Note: the PDK is modified. The flow below ran on IHP SG13G2 with a modified .lib file, in which the cells' delays, pin capacitances and power were randomly rescaled. The results are therefore not those of the original IHP SG13G2. The other PDK files (.lef, .gds, wire RC) are unchanged.

==> config.mk <==
export PLATFORM = ihp-sg13g2
export DESIGN_NAME = tl_sensor_cond
export DESIGN_NICKNAME = d
export VERILOG_FILES = /design/src/rtl/tl_sensor_cond.sv
export SDC_FILE = /design/constraint.sdc
export NUM_CORES = 1
export LEC_CHECK = 0
export ABC_AREA = 1
export BUFFER_PORTS_ARGS = -buffer_cell sg13g2_buf_2
export CAP_MARGIN = 10
export CELL_PAD_IN_SITES_DETAIL_PLACEMENT = 0
export CELL_PAD_IN_SITES_GLOBAL_PLACEMENT = 2
export CORE_AREA = 20 20 111 114
export DETAILED_ROUTE_END_ITERATION = 8
export DIE_AREA = 0 0 131 134
export LIB_FILES = /design/modified/sg13g2_stdcell_typ_1p20V_25C.lib
export MAX_ROUTING_LAYER = Metal4
export PLACE_DENSITY_LB_ADDON = 0.1
export SYNTH_ARGS = -nofsm -noshare
export SYNTH_HDL_FRONTEND = slang
export SYNTH_SLANG_ARGS = --single-unit
==> constraint.sdc <==
create_clock -name clk -period 2 [get_ports clk]
set_input_delay 0.2 -clock clk [delete_from_list [all_inputs] [get_ports clk]]
set_output_delay 0.2 -clock clk [all_outputs]
set_load 0.05 [all_outputs]
==> src/rtl/tl_sensor_cond.sv <==
// Traffic-sensor conditioner: per-street sync, debounce, gap-hold
// and saturating arrival counting feeding the light controller.
module tl_sensor_chan #(
  parameter int DEB_CYCLES  = 4,
  parameter int HOLD_CYCLES = 8,
  parameter int CNT_W       = 8
) (
  input  logic             clk,
  input  logic             reset,
  input  logic             raw,
  input  logic             clr,
  output logic             t,
  output logic             ev,
  output logic [CNT_W-1:0] cnt
);

  localparam int MAXC = (DEB_CYCLES > HOLD_CYCLES) ?
                        DEB_CYCLES : HOLD_CYCLES;
  localparam int RW = $clog2(MAXC + 1);

  // bit 1 of the state code is the traffic-present flag
  localparam logic [1:0] IDLE = 2'd0;
  localparam logic [1:0] QUAL = 2'd1;
  localparam logic [1:0] BUSY = 2'd2;
  localparam logic [1:0] GAP  = 2'd3;

  localparam logic [RW-1:0] DEB_L  = RW'(DEB_CYCLES - 1);
  localparam logic [RW-1:0] HOLD_L = RW'(HOLD_CYCLES - 1);
  localparam logic [RW-1:0] ONE    = RW'(1);
  localparam logic [CNT_W-1:0] CMAX = '1;

  logic          s1;
  logic          s;
  logic [1:0]    state;
  logic [1:0]    nstate;
  logic [RW-1:0] run;
  logic [RW-1:0] nrun;
  logic          arr;

  always_comb begin
    nstate = state;
    nrun   = run;
    arr    = 1'b0;
    unique case (state)
      IDLE: begin
        if (s) begin
          if (DEB_CYCLES == 1) begin
            nstate = BUSY;
            nrun   = '0;
            arr    = 1'b1;
          end else begin
            nstate = QUAL;
            nrun   = ONE;
          end
        end
      end
      QUAL: begin
        if (!s) begin
          nstate = IDLE;
          nrun   = '0;
        end else if (run == DEB_L) begin
          nstate = BUSY;
          nrun   = '0;
          arr    = 1'b1;
        end else begin
          nrun = run + ONE;
        end
      end
      BUSY: begin
        if (!s) begin
          if (HOLD_CYCLES == 1) begin
            nstate = IDLE;
            nrun   = '0;
          end else begin
            nstate = GAP;
            nrun   = ONE;
          end
        end
      end
      GAP: begin
        if (s) begin
          nstate = BUSY;
          nrun   = '0;
        end else if (run == HOLD_L) begin
          nstate = IDLE;
          nrun   = '0;
        end else begin
          nrun = run + ONE;
        end
      end
    endcase
  end

  always_ff @(posedge clk or posedge reset) begin
    if (reset) begin
      s1    <= 1'b0;
      s     <= 1'b0;
      state <= IDLE;
      run   <= '0;
      t     <= 1'b0;
      ev    <= 1'b0;
      cnt   <= '0;
    end else begin
      s1    <= raw;
      s     <= s1;
      state <= nstate;
      run   <= nrun;
      t     <= nstate[1];
      ev    <= arr;
      if (arr) begin
        if (clr)
          cnt <= CNT_W'(1);
        else if (cnt != CMAX)
          cnt <= cnt + CNT_W'(1);
      end else if (clr) begin
        cnt <= '0;
      end
    end
  end

endmodule

module tl_sensor_cond #(
  parameter int DEB_CYCLES  = 4,
  parameter int HOLD_CYCLES = 8,
  parameter int CNT_W       = 8
) (
  input  logic             clk,
  input  logic             reset,
  input  logic             sa_raw,
  input  logic             sb_raw,
  input  logic             clr_cnt,
  output logic             Ta,
  output logic             Tb,
  output logic             ev_a,
  output logic             ev_b,
  output logic [CNT_W-1:0] cnt_a,
  output logic [CNT_W-1:0] cnt_b
);

  tl_sensor_chan #(
    .DEB_CYCLES (DEB_CYCLES),
    .HOLD_CYCLES(HOLD_CYCLES),
    .CNT_W      (CNT_W)
  ) u_a (
    .clk  (clk),
    .reset(reset),
    .raw  (sa_raw),
    .clr  (clr_cnt),
    .t    (Ta),
    .ev   (ev_a),
    .cnt  (cnt_a)
  );

  tl_sensor_chan #(
    .DEB_CYCLES (DEB_CYCLES),
    .HOLD_CYCLES(HOLD_CYCLES),
    .CNT_W      (CNT_W)
  ) u_b (
    .clk  (clk),
    .reset(reset),
    .raw  (sb_raw),
    .clr  (clr_cnt),
    .t    (Tb),
    .ev   (ev_b),
    .cnt  (cnt_b)
  );

endmodule

==> ihp-sg13g2_excerpts/config.mk <==
# Some lines of ihp-sg13g2/config.mk
# The design's config.mk overrides what is set with ?=.
export DONT_USE_CELLS += \
sg13g2_lgcp_1 \
sg13g2_sighold \
sg13g2_slgcp_1 \
sg13g2_dfrbp_2
export IO_PLACER_V ?= Metal2
export IO_PLACER_H ?= Metal3
export MIN_ROUTING_LAYER    ?= Metal2
export MAX_ROUTING_LAYER    ?= Metal5
==> ihp-sg13g2_excerpts/tech.lef <==
# Some lines of ihp-sg13g2/lef/sg13g2_tech.lef
LAYER Metal2
  TYPE ROUTING ;
  DIRECTION VERTICAL ;
  PITCH 0.48 ;
  WIDTH 0.20 ;
END Metal2
LAYER Metal3
  TYPE ROUTING ;
  DIRECTION HORIZONTAL ;
  PITCH 0.42 ;
  WIDTH 0.20 ;
END Metal3
LAYER Metal4
  TYPE ROUTING ;
  DIRECTION VERTICAL ;
  PITCH 0.48 ;
  WIDTH 0.20 ;
END Metal4
LAYER Metal5
  TYPE ROUTING ;
  DIRECTION HORIZONTAL ;
  PITCH 0.42 ;
  WIDTH 0.20 ;
END Metal5
# Some lines of ihp-sg13g2/lef/sg13g2_stdcell.lef
SITE CoreSite
  CLASS CORE ;
  SIZE 0.48 BY 3.78 ;
END CoreSite
==> ihp-sg13g2_excerpts/setRC.tcl <==
# Some lines of ihp-sg13g2/setRC.tcl
# kohm/um and pF/um, for estimates until the routed wires are extracted.
set_layer_rc -layer Metal2 -resistance 2.53519E-03 -capacitance 1.69121E-04
set_layer_rc -layer Metal3 -resistance 1.54329E-03 -capacitance 1.82832E-04
set_layer_rc -layer Metal4 -resistance 6.31424E-04 -capacitance 1.66454E-04
set_layer_rc -layer Metal5 -resistance 6.84051E-04 -capacitance 8.57431E-05
set_wire_rc -signal -resistance 2.07259E-03 -capacitance 1.73072E-04
set_wire_rc -clock -resistance 2.48603E-03 -capacitance 1.44812E-04
==> ihp-sg13g2_excerpts/modified/cells.lib <==
/* modified .lib: these are not the original PDK's values */
/* An excerpt, not the whole library; the values are the modified ones that the flow read. It holds,
   for a selection of cell families, the type with the most total area after synthesis of the first
   run. It also covers part of the worst setup path after layout of the first run. Some of that
   path's arcs have their delay table, with only the index points near the path's slews and loads.
   The other tables are samples, cut to their first index points. Everything else is left out. */
/* /design/modified/sg13g2_stdcell_typ_1p20V_25C.lib (modified) */
library (sg13g2_stdcell_typ_1p20V_25C) {
  delay_model : table_lookup;
  capacitive_load_unit (1,pf);
  leakage_power_unit : "1pW";
  time_unit : "1ns";
  voltage_unit : "1V";
  nom_voltage : 1.2;
  power_lut_template (POWER_7x7ds1) {
    variable_1 : input_transition_time;
    variable_2 : total_output_net_capacitance;
  }
  lu_table_template (TIMING_DELAY_7x7ds1) {
    variable_1 : input_net_transition;
    variable_2 : total_output_net_capacitance;
  }
  power_lut_template (passive_POWER_7x1ds1) {
    variable_1 : input_transition_time;
  }
  cell (sg13g2_a21oi_1) {
    area : 9.072;
    cell_leakage_power : 75.5548;
    pin (Y) {
      direction : "output";
      function : "!((A1*A2)+B1)";
      timing () {
        related_pin : "A1";
        timing_sense : negative_unate;
        timing_type : combinational;
        cell_rise (TIMING_DELAY_7x7ds1) {
          index_1 ("0.0186, 0.0966, 0.174");
          index_2 ("0.001, 0.0234");
          values ( \
            "0.0530085, 0.201934", \
            "0.082092, 0.238613", \
            "0.0980124, 0.269451" \
          );
        }
      }
    }
    pin (A1) {
      direction : "input";
      capacitance : 0.00220016;
      rise_capacitance : 0.00217972;
      fall_capacitance : 0.0022206;
    }
    pin (A2) {
      direction : "input";
      capacitance : 0.00222613;
      rise_capacitance : 0.00225995;
      fall_capacitance : 0.00219231;
    }
    pin (B1) {
      direction : "input";
      capacitance : 0.00210115;
      rise_capacitance : 0.00215262;
      fall_capacitance : 0.00204969;
    }
  }
  cell (sg13g2_buf_2) {
    area : 9.072;
    pin (X) {
      direction : "output";
      function : "A";
      timing () {
        related_pin : "A";
        timing_sense : positive_unate;
        timing_type : combinational;
        cell_rise (TIMING_DELAY_7x7ds1) {
          index_1 ("0.0966, 0.174");
          index_2 ("0.0468, 0.078");
          values ( \
            "0.212493, 0.268888", \
            "0.245653, 0.302135" \
          );
        }
      }
    }
    pin (A) {
      direction : "input";
      capacitance : 0.00201683;
      rise_capacitance : 0.00205051;
      fall_capacitance : 0.00198315;
    }
  }
  cell (sg13g2_dfrbpq_1) {
    area : 48.9888;
    cell_leakage_power : 418.623;
    pin (Q) {
      direction : "output";
      function : "IQ";
      timing () {
        related_pin : "CLK";
        timing_sense : non_unate;
        timing_type : rising_edge;
        cell_rise (TIMING_DELAY_7x7ds1) {
          index_1 ("0.0186, 0.0966");
          index_2 ("0.001, 0.0234, 0.039");
          values ( \
            "0.196953, 0.279161, 0.333739", \
            "0.244293, 0.327225, 0.381949" \
          );
        }
      }
    }
    pin (CLK) {
      direction : "input";
      capacitance : 0.0025758;
      rise_capacitance : 0.0027615;
      fall_capacitance : 0.00235916;
      internal_power () {
        rise_power (passive_POWER_7x1ds1) {
          index_1 ("0.0186, 0.0966");
          values ( \
            "0.0146922, 0.0141785" \
          );
        }
      }
    }
    pin (D) {
      direction : "input";
      capacitance : 0.00132025;
      rise_capacitance : 0.00131086;
      fall_capacitance : 0.00132964;
    }
    pin (RESET_B) {
      direction : "input";
      capacitance : 0.00473059;
      rise_capacitance : 0.00473983;
      fall_capacitance : 0.00472289;
    }
    ff (IQ,IQN) {
      clear : "RESET_B'";
      clocked_on : "CLK";
      next_state : "D";
    }
  }
  cell (sg13g2_inv_1) {
    area : 5.4432;
    cell_leakage_power : 62.3732;
    pin (Y) {
      direction : "output";
      function : "!(A)";
      timing () {
        related_pin : "A";
        timing_sense : negative_unate;
        timing_type : combinational;
        cell_rise (TIMING_DELAY_7x7ds1) {
          index_1 ("0.0186, 0.0966, 0.174");
          index_2 ("0.001, 0.0234, 0.039");
          values ( \
            "0.0168631, 0.0696155, 0.105072", \
            "0.0326634, 0.104451, 0.14132", \
            "0.0405566, 0.132045, 0.173214" \
          );
        }
      }
      internal_power () {
        related_pin : "A";
        rise_power (POWER_7x7ds1) {
          index_1 ("0.0186, 0.0966, 0.174");
          index_2 ("0.001, 0.0234, 0.039");
          values ( \
            "0.0026116, 0.00335835, 0.00334808", \
            "0.00261082, 0.00294266, 0.00307452", \
            "0.00292641, 0.00284686, 0.00292651" \
          );
        }
      }
    }
    pin (A) {
      direction : "input";
      capacitance : 0.00263805;
      rise_capacitance : 0.00268566;
      fall_capacitance : 0.00259045;
    }
  }
  cell (sg13g2_nand2_1) {
    area : 7.2576;
    cell_leakage_power : 43.0602;
    pin (Y) {
      direction : "output";
      function : "!(A*B)";
      timing () {
        related_pin : "A";
        timing_sense : negative_unate;
        timing_type : combinational;
        cell_rise (TIMING_DELAY_7x7ds1) {
          index_1 ("0.0186, 0.0966, 0.174");
          index_2 ("0.001, 0.0234");
          values ( \
            "0.0179472, 0.0686196", \
            "0.0345274, 0.102315", \
            "0.0428016, 0.129013" \
          );
        }
      }
      internal_power () {
        related_pin : "B";
        rise_power (POWER_7x7ds1) {
          index_1 ("0.0186, 0.0966, 0.174");
          index_2 ("0.001, 0.0234, 0.039");
          values ( \
            "0.00237851, 0.00255841, 0.00252831", \
            "0.00219249, 0.00239242, 0.00239876", \
            "0.00233435, 0.00231723, 0.00236247" \
          );
        }
      }
    }
    pin (A) {
      direction : "input";
      capacitance : 0.00256848;
      rise_capacitance : 0.0026056;
      fall_capacitance : 0.00253136;
    }
    pin (B) {
      direction : "input";
      capacitance : 0.00265053;
      rise_capacitance : 0.00275547;
      fall_capacitance : 0.00254558;
    }
  }
  cell (sg13g2_o21ai_1) {
    area : 9.072;
    cell_leakage_power : 77.2504;
    pin (Y) {
      direction : "output";
      function : "!((A1+A2)*B1)";
      timing () {
        related_pin : "A1";
        timing_sense : negative_unate;
        timing_type : combinational;
        cell_rise (TIMING_DELAY_7x7ds1) {
          index_1 ("0.0186, 0.0966, 0.174");
          index_2 ("0.001, 0.0234");
          values ( \
            "0.0955833, 0.319787", \
            "0.136348, 0.366126", \
            "0.162854, 0.405784" \
          );
        }
      }
    }
    pin (A1) {
      direction : "input";
      capacitance : 0.00236009;
      rise_capacitance : 0.00242493;
      fall_capacitance : 0.00229524;
    }
    pin (A2) {
      direction : "input";
      capacitance : 0.00233842;
      rise_capacitance : 0.00246928;
      fall_capacitance : 0.00220756;
    }
    pin (B1) {
      direction : "input";
      capacitance : 0.00224674;
      rise_capacitance : 0.00230973;
      fall_capacitance : 0.00218375;
    }
  }
}
(results with the modified .lib)
# Use of the excerpt's cells after synthesis of the first run
# cell count total_area_um2
set synth_cells_by_type {}
lappend synth_cells_by_type {dfrbpq_1 34 1665.6}
lappend synth_cells_by_type {nand2_1 74 537.1}
lappend synth_cells_by_type {inv_1 31 168.7}
lappend synth_cells_by_type {o21ai_1 5 45.4}
lappend synth_cells_by_type {a21oi_1 4 36.3}
lappend synth_cells_by_type {{other types (6)} 71 651.3}
lappend synth_cells_by_type {total 219 3104.4}

# Cell delays on the worst setup path of the routed design of the first run
# Loads are pin plus wire capacitance. Wire resistance can move a delay away from a plain table lookup.
dict set report layout_launch {
  path_kind {reg2out}
  launch_clk_at_ns 0.2886
}
# cell arc edge_in_out wire_delay_in_ns in_slew_ns load_cap_pF cell_delay_ns
set layout_path_arcs {}
lappend layout_path_arcs {dfrbpq_1 {CLK to Q} {rise to rise} 0.0000 0.0531 0.0229 0.2985}
lappend layout_path_arcs {buf_2 {A to X} {rise to rise} 0.0003 0.1254 0.0519 0.2336}
dict set report layout_capture {
  t_arrival_ns 0.8216
  t_required_ns 1.8000
  setup_slack_ns 0.9784
}

(results with the modified .lib)
==> flow_summary.yaml, run 1 <==
routing:
  via_per_inst: 5.375
  wl_metal3_um: 2301
  drtPass1Iterations: 3
  drt-initial-drc-count: 81
  num_vias: 1419
  wirelength_metal2_um: 2842
  wl_metal4_um: 20
  antenna_left: 0
  drc: 0
  wl_um: 5164
  highest_layer: "Metal4"
  wire_per_inst_um: 19.56
timing:
  hold_viol: 0
  rsz0062_at_grt: "false"
  final.setup.tns_ns: 0
  maxSlewHeadroom_pct: 88.97
  drv_fanout: 0
  skew_ns: 0.005156
  fin_crit_sh_pct: 51.08
  worst_pin_slew_ns: 0.2765
  timing.fmax_mhz: 978.8
  fin_crit_ns: 1.022
  maxSlewViolCount: 0
  setup_viol: 0
clock_network:
  cts_setup_buffers: 0
  cts-root-buf: "buf_4"
  numCtsBuffers: 9
  clock_path_buffers: 2
  clock_latency_ns: 0.29
  cts.sinks: 34
  cts_max_level: 3
  clkTransAtPathRegs_ns: 0.05
  cts_tree: "done"
final_layout:
  nNetsFinal: 265
  final_core_util_pct: 42.99
  synthToLayoutAreaGrowth_pct: 13.97
  stdcell_count: 264
  drive_gt1_share_pct: 19.70
  antenna_cells: 0
pwr:
  leakagePower_nw: 182.1
  power_per_cell_area_mw_per_mm2: 622.4
  vdd_drop_max_v: 0.005423
synthesis:
  synthDistinctLibCells: 11
  syn_nets: 224
  syn_avg_cell_area_sq_um: 14.18
  synth_area_sq_mm: 0.003104
  synth-seq-area-share_pct: 53.65
  ys_warn_count: 1
  synth_seq_cells: 34
  syn-instance-count: 219
die:
  die_x_um: 131
  fp.dieH_um: 134
  die-area_sq_mm: 0.01755
  core_sq_mm: 0.008230
  rows: 24
  io_pins: 25
  tap_cells: 0
  initial_core_util_pct: 37.72
setup_path:
  path_cells: "buf_2"
  critPathLaunch: "u_b.cnt[6]"
  slowest_stage: "dfrbpq_1"
  r2r_cells: 8
  path_buf_inv: 1
  reg2reg_from: "u_a.cnt[1]"
  cp-start-kind: "register"
  crit_fanout: 6
  cp_top_family: "flip-flops"
  criticalPathCategory: "reg -> out"
  cp-end-kind: "primary output"
  crit_cells: 1
  crit_path_max_incr_delay_ns: 0.30
  worst-r2r-setup-slack_ns: 1.05
  arrival_ns: 0.82
  r2r-end: "u_a.cnt[6]"
  crit_end: "cnt_b[6]"
  required_ns: 1.80
global_route:
  overflow: 0
  grt_pass1_vias: 1423
  grt.total_usage_pct: 6.119
  grt_pass1_wl_um: 8395
  antenna_found_initial: 0
  grt_max_degree: 9
hold_path:
  min_path_type: "in -> reg"
placement:
  port_buffers: 24
  dp_cells: 248
  gp_congestion: 0.5795
  dp_hpwl_um: 3865
run:
  maxCapViolCount: 0
outcome:
  outcome: "finished clean"
==> sequential cells by signal (all words and copies together) (netlist names) <==
signal     cells
u_a.state      2
u_a.cnt        8
u_b.s1         1
u_a.s          1
u_b.ev         1
u_a.run        4
u_b.cnt        8
u_a.ev         1
u_a.s1         1
u_b.s          1
u_b.run        4
u_b.state      2
==> stage by stage <==
step / cell area (sq um) / hold WS (ns) / total power [W] / worst slack, ns
detailed placement: 3358 / 0.2365 / 0.001778 / 0.8802
CTS: 3522 / 0.009294 / 0.002219 / 0.9537
finish: 3538 / 0.02751 / 0.002202 / 0.9784
global placement: 3358 / 0.2355 / 0.001778 / 0.9229
global route: 3538 / 0.0009269 / 0.002290 / 0.8994
floorplan: 3104 / 0.2325 / 0.001686 / 0.9907
==> final cells by class <==
type                            count  area, sq um
Clock inverter                      6        32.66
Inverter                           42        248.6
Fill cell                         534         4692
Sequential cell                    34         1666
Clock buffer                        9        130.6
Multi-Input combinational cell    143         1190
Timing Repair Buffer               30        270.3
==> metal layers <==
metal   vias to the layer above  GRT usage [%]
Metal1                      793              -
Metal2                      624          11.48
Metal3                        2          6.671
Metal4                        0              0
Metal5                        -              -
==> cells in the mapped netlist (all sizes together) <==
library cell | n | area share [%]
nand3 | 31 | 9.1
nand2 | 82 | 20
a22oi | 2 | 0.70
inv | 42 | 8.0
o21ai | 5 | 1.5
nand4 | 5 | 1.8
dfrbpq | 34 | 54
nand2b | 14 | 4.1
a21oi | 4 | 1.2
==> power breakdown <==
part | switching, W | total (W) | internal [W]
combinational | 0.000185 | 0.000319 | 0.000133
clock | 0.000157 | 0.000446 | 0.000289
sequential | 0.0000496 | 0.00144 | 0.00139
==> cell families after synthesis <==
group,share of synthesized area (%)
AOI/OAI and AO/OA,3.329
buffers and inverters,8.007
DFF,53.65
and+or+nand+nor,35.01
==> what timing repair did <==
item	4_1_cts	5_1_grt
hold buffers	0	1
endpoints found under the hold margin	0	1
resized for setup	0	0
==> layout by cell type (no fill, tap or decap) <==
| cell | netlist | routed |
|---|---|---|
| nand2_1 | 74 | 74 |
| inv_1 | 31 | 37 |
| dfrbpq_1 | 34 | 34 |
| nand3_1 | 31 | 31 |
| buf_2 | 0 | 24 |
| nand2b_1 | 14 | 14 |
| inv_2 | 11 | 11 |
| buf_4 | 0 | 9 |
| nand2_2 | 8 | 8 |
| nand4_1 | 5 | 5 |
| o21ai_1 | 5 | 5 |
| buf_1 | 0 | 5 |
| a21oi_1 | 4 | 4 |
| a22oi_1 | 2 | 2 |
| dlygate4sd3_1 | 0 | 1 |
==> worst min path at each step <==
stage / slack (ns) / from / endpoint / cells after the start
floorplan: 0.23 / u_a.s1 / u_a.s / 0
global placement: 0.24 / u_b.s1 / u_b.s / 0
detailed placement: 0.24 / u_b.s1 / u_b.s / 0
CTS: 0.009 / sa_raw / u_a.s1 / 1
global route: 0.0009 / sb_raw / u_b.s1 / 1
finish: 0.03 / sb_raw / u_b.s1 / 1
Note: power is estimated with default switching activity, not from simulation.
==> run 2: changes to the inputs <==
CORE_AREA = 20 20 114 117   (was 20 20 111 114)
DIE_AREA = 0 0 134 137   (was 0 0 131 134)
clock period = 1 ns   (was 2 ns; I/O delays follow)
(results with the modified .lib)
==> flow_summary.yaml, run 2 (same netlist as run 1, synthesis figures left out) <==
clock_network:
  clkTransAtPathRegs_ns: 0.06
  cts.sinks: 34
  cts-root-buf: "buf_4"
  cts_tree: "done"
  numCtsBuffers: 9
  clock_latency_ns: 0.30
  clock_path_buffers: 2
  cts_max_level: 3
pwr:
  power_per_cell_area_mw_per_mm2: 1198
  leakagePower_nw: 186.7
  finalPower_w: 0.004436
  vdd_drop_max_v: 0.02059
die:
  io_pins: 25
  fp.dieH_um: 137
  initial_core_util_pct: 36.56
  tap_cells: 0
  core_sq_mm: 0.008491
  die-area_sq_mm: 0.01836
  die_x_um: 134
  rows: 24
setup_path:
  arrival_ns: 0.83
  cp-end-kind: "primary output"
  crit_path_max_incr_delay_ns: 0.30
  slowest_stage: "dfrbpq_1"
  required_ns: 0.90
  path_buf_inv: 1
  criticalPathCategory: "reg -> out"
  path_cells: "buf_2"
  cp-start-kind: "register"
  cp_top_family: "flip-flops"
  crit_fanout: 6
routing:
  drt-initial-drc-count: 33
  antenna_left: 0
  drc: 0
  wl_um: 5256
  wire_per_inst_um: 18.97
  num_vias: 1457
  drtPass1Iterations: 4
  via_per_inst: 5.260
placement:
  dp_hpwl_um: 3829
  port_buffers: 24
  gp_congestion: 0.5815
final_layout:
  fill_cells: 562
  largestRegisters: "u_a.cnt x8, u_b.cnt x8"
  layout_commonest_cell: "nand2_1"
  synthToLayoutAreaGrowth_pct: 19.29
  antenna_cells: 0
  final_core_util_pct: 43.61
  nNetsFinal: 278
  mostFrequentLayoutCells: "nand2_1, inv_1, nand3_1, dfrbpq_1, buf_2"
  drive_gt1_share_pct: 23.83
timing:
  drv_fanout: 0
  final.setup.tns_ns: 0
  maxSlewHeadroom_pct: 88.49
  timing.fmax_mhz: 1079
  maxSlewViolCount: 0
  fin_crit_ns: 0.9264
  hold_viol: 0
  setup_viol: 0
  fin_crit_sh_pct: 92.64
  skew_ns: 0.008047
  worst_pin_slew_ns: 0.2886
  rsz0062_at_grt: "true"
global_route:
  grt_max_degree: 9
  grt.total_usage_pct: 5.855
  grt_pass1_vias: 1491
  overflow: 0
  grt_pass1_wl_um: 8409
  antenna_found_initial: 0
outcome:
  outcome: "finished clean"
run:
  maxCapViolCount: 0
hold_path:
  min_path_type: "in -> reg"
run 2: cell count changes in the layout (fill, tap and decap cells not counted):
cell           before  now
buf_1               5   13
dfrbpq_1           34   28
dfrbpq_2            0    6
nand2_1            74   70
nand2_2             8   12
buf_2              24   26
buf_8               0    2
dlygate4sd3_1       1    2
run 2: worst paths after layout:
path | to | slack (ns) | from | cells past startpoint
worst max-delay path | cnt_b[6] | 0.07 | u_b.cnt[6] | 1
worst max register to register | u_b.cnt[2] | 0.08 | u_b.cnt[0] | 8
worst min register to register | u_b.s | 0.26 | u_b.s1 | 0
max in group asynchronous | u_b.ev | 0.46 | reset | 3
min in group asynchronous | u_b.run[1] | 0.14 | reset | 2
worst min-delay path | u_a.cnt[7] | 0.08 | clr_cnt | 4
run 2: metrics by stage:
step | hold WS, ns | instance area (sq um) | std cells | worst slack [ns]
after floorplan | 0.1406 | 3112 | 219 | 0.02834
after global placement | 0.2178 | 3384 | 250 | 0.1027
after CTS | 0.08274 | 3609 | 267 | 0.01266
after detailed placement | 0.2204 | 3384 | 250 | 0.1069
after global routing | 0.09184 | 3703 | 277 | -0.01938
final | 0.07975 | 3703 | 277 | 0.07357
run 2: final cells by class:
type | instances | area (sq um) | share of cell area [%]
clock buffers | 9 | 130.6 | 3.528
flip-flops and latches | 34 | 1677 | 45.27
repair buffers | 43 | 410.1 | 11.07
inverters | 42 | 248.6 | 6.712
clock inverters | 6 | 32.66 | 0.8819
multi-input cells | 143 | 1205 | 32.53
run 2: report_power, final:
part	switching, W	total [W]	internal (W)
registers	0.0000903	0.00288	0.00279
clock network	0.000323	0.000901	0.000578
logic	0.000375	0.000658	0.000282
total	0.000788	0.00444	0.00365
run 2: layer usage:
layer / up-vias / track usage, % / routed length, um
Metal1: 820 / - / -
Metal3: 4 / 7.160 / 2458
Metal4: 0 / 0 / 10
Metal2: 633 / 10.04 / 2787
Metal5: - / - / 0
run 2: what timing repair did:
item,CTS,global route
gates resized for setup,4,8
setup buffers,0,10
pin swaps,0,2
hold endpoints to repair,2,0
hold buffers,2,0
endpoints found under the setup margin,2,12
==> run 3: changes to the inputs <==
ABC_AREA = not set   (was 1)
CORE_AREA = 25 25 118 121   (was 20 20 114 117)
DIE_AREA = 0 0 143 146   (was 0 0 134 137)
(results with the modified .lib)
==> flow_summary.yaml, run 3 <==
die:
  fp.dieH_um: 146
  rows: 25
  core_sq_mm: 0.008709
  die-area_sq_mm: 0.02088
  initial_core_util_pct: 36.56
  die_x_um: 143
  tap_cells: 0
  io_pins: 25
clock_network:
  clock_path_buffers: 2
  cts-root-buf: "buf_4"
  cts_max_level: 3
  cts.sinks: 34
  clock_latency_ns: 0.29
  numCtsBuffers: 9
  cts_tree: "done"
  clkTransAtPathRegs_ns: 0.05
final_layout:
  seq_area_sq_mm: 0.001696
  mostFrequentLayoutCells: "buf_1, buf_2, inv_1, o21ai_1, buf_8"
  synthToLayoutAreaGrowth_pct: 44.39
  nNetsFinal: 304
  antenna_cells: 0
  layout_commonest_cell: "buf_1"
  multi_input_area_sq_mm: 0.001419
  fill_cells: 501
  drive_gt1_share_pct: 33.88
  largestRegisters: "u_a.cnt x8, u_b.cnt x8"
  stdcell_count: 304
synthesis:
  yosys.area.top_type: "dfrbpq_1"
  syn_nets: 193
  syn_avg_cell_area_sq_um: 16.94
  synth-seq-area-share_pct: 52.31
  synthDistinctLibCells: 35
  synth_area_sq_mm: 0.003184
  synthFlopType: "dfrbpq_1"
  ys_top_cells_by_area: "dfrbpq_1, o21ai_1, a21oi_1"
  ys_warn_count: 1
  yosys.area.top_type_share_pct: 52.31
  synth_seq_cells: 34
  netlist_top_cells_count: "dfrbpq_1, o21ai_1, a21oi_1"
  syn-instance-count: 188
  synth.most_common_cell: "dfrbpq_1"
global_route:
  grt_max_degree: 9
  grt_pass1_vias: 1670
  grt.total_usage_pct: 6.068
  grt_pass1_wl_um: 10190
  overflow: 0
  antenna_found_initial: 0
routing:
  wl_um: 6600
  via_per_inst: 5.586
  wl_metal3_um: 2772
  drc: 0
  num_vias: 1698
  highest_layer: "Metal4"
  drt-initial-drc-count: 78
  wl_metal4_um: 100
  wire_per_inst_um: 21.71
  drtPass1Iterations: 4
  antenna_left: 0
  wirelength_metal2_um: 3726
setup_path:
  r2r_cells: 6
  critPathLaunch: "u_a.state[1]"
  r2r-end: "u_a.run[2]"
  required_ns: 1.14
  cp-end-kind: "register"
  path_cells: "buf_8 -> buf_8 -> nor2b_2 -> a21oi_2 -> nor4_2 -> a21o_1"
  arrival_ns: 1.31
  crit_path_frequent_cell: "buf_8"
  worst-r2r-setup-slack_ns: -0.17
  crit_path_max_incr_delay_ns: 0.26
  slowest_stage: "dfrbpq_2"
  reg2reg_from: "u_a.state[1]"
  crit_fanout: 3
  cp-start-kind: "register"
  criticalPathCategory: "reg -> reg"
pwr:
  finalPower_w: 0.003686
  power_per_cell_area_mw_per_mm2: 801.7
  vdd_drop_max_v: 0.009071
  leakagePower_nw: 178.6
timing:
  rsz0062_at_grt: "true"
  holdWs_ns: 0.1842
  fin_crit_sh_pct: 117.0
  maxSlewHeadroom_pct: 89.92
  skew_ns: 0.002904
  worst_pin_slew_ns: 0.2527
  setup_viol: 25
  timing.fmax_mhz: 854.8
  setup_slack_ns: -0.1699
  hold_viol: 0
  final.setup.tns_ns: -2.352
  maxSlewViolCount: 0
  fin_crit_ns: 1.170
  drv_fanout: 0
outcome:
  outcome: "complete, but fails checks"
  violations: "setup timing"
placement:
  gp_congestion: 0.6197
  pre_cts_ws_ns: -0.1394
  dp_cells: 271
  dp_hpwl_um: 4671
  port_buffers: 24
hold_path:
  min_path_type: "in -> async"
run:
  maxCapViolCount: 0
run 3: cell type report:
type | count | share of cell area (%)
Sequential cell | 34 | 36.90
Multi-Input combinational cell | 132 | 30.86
Timing Repair Buffer | 105 | 26.40
Clock buffer | 10 | 2.999
Inverter | 17 | 2.131
Clock inverter | 6 | 0.7103
run 3: routing by layer:
layer	up-vias	global-route usage [%]
Metal1	918	-
Metal2	753	11.44
Metal3	27	6.509
Metal4	0	0.1316
Metal5	-	-
run 3: worst max-delay path by stage:
stage | to | depth (start not counted)
6_report | u_a.run[2] | 6
3_3_place_gp | u_a.cnt[7] | 5
4_1_cts | u_a.cnt[7] | 5
3_5_place_dp | u_b.cnt[4] | 6
2_1_floorplan | u_b.cnt[5] | 7
5_1_grt | u_a.run[2] | 6
run 3: cells by family after synthesis:
family / share of synthesized area [%]
AND/OR/NAND/NOR: 25.47
flip-flops: 52.31
XOR/XNOR: 1.823
AO/OA/AOI/OAI: 14.70
buffers and inverters: 5.128
multiplexers: 0.5698
run 3: worst max-delay path, delay by kind of cell (launching register included):
family	cells	cell delay, ns
buf+inv	2	0.18
simple gates	2	0.40
flops	1	0.26
compound gates	2	0.19
run 3: where the power goes:
group / switching (W) / internal, W
combinational: 0.000115 / 0.000143
sequential: 0.0000181 / 0.00250
clock: 0.000316 / 0.000597
total: 0.000449 / 0.00324
run 3: through the flow:
step / utilization [%] / cell area, sq um
global route: 52.79 / 4598
finish: 52.79 / 4598
global placement: 44.08 / 3839
CTS: 49.17 / 4282
floorplan: - / 3222
detailed placement: 44.08 / 3839
run 3: what timing repair did:
action,CTS,global route
hold endpoints to repair,2,0
endpoints found under the setup margin,32,46
pin swaps,10,13
resized for setup,31,46
setup buffers,6,11
hold buffers,2,0
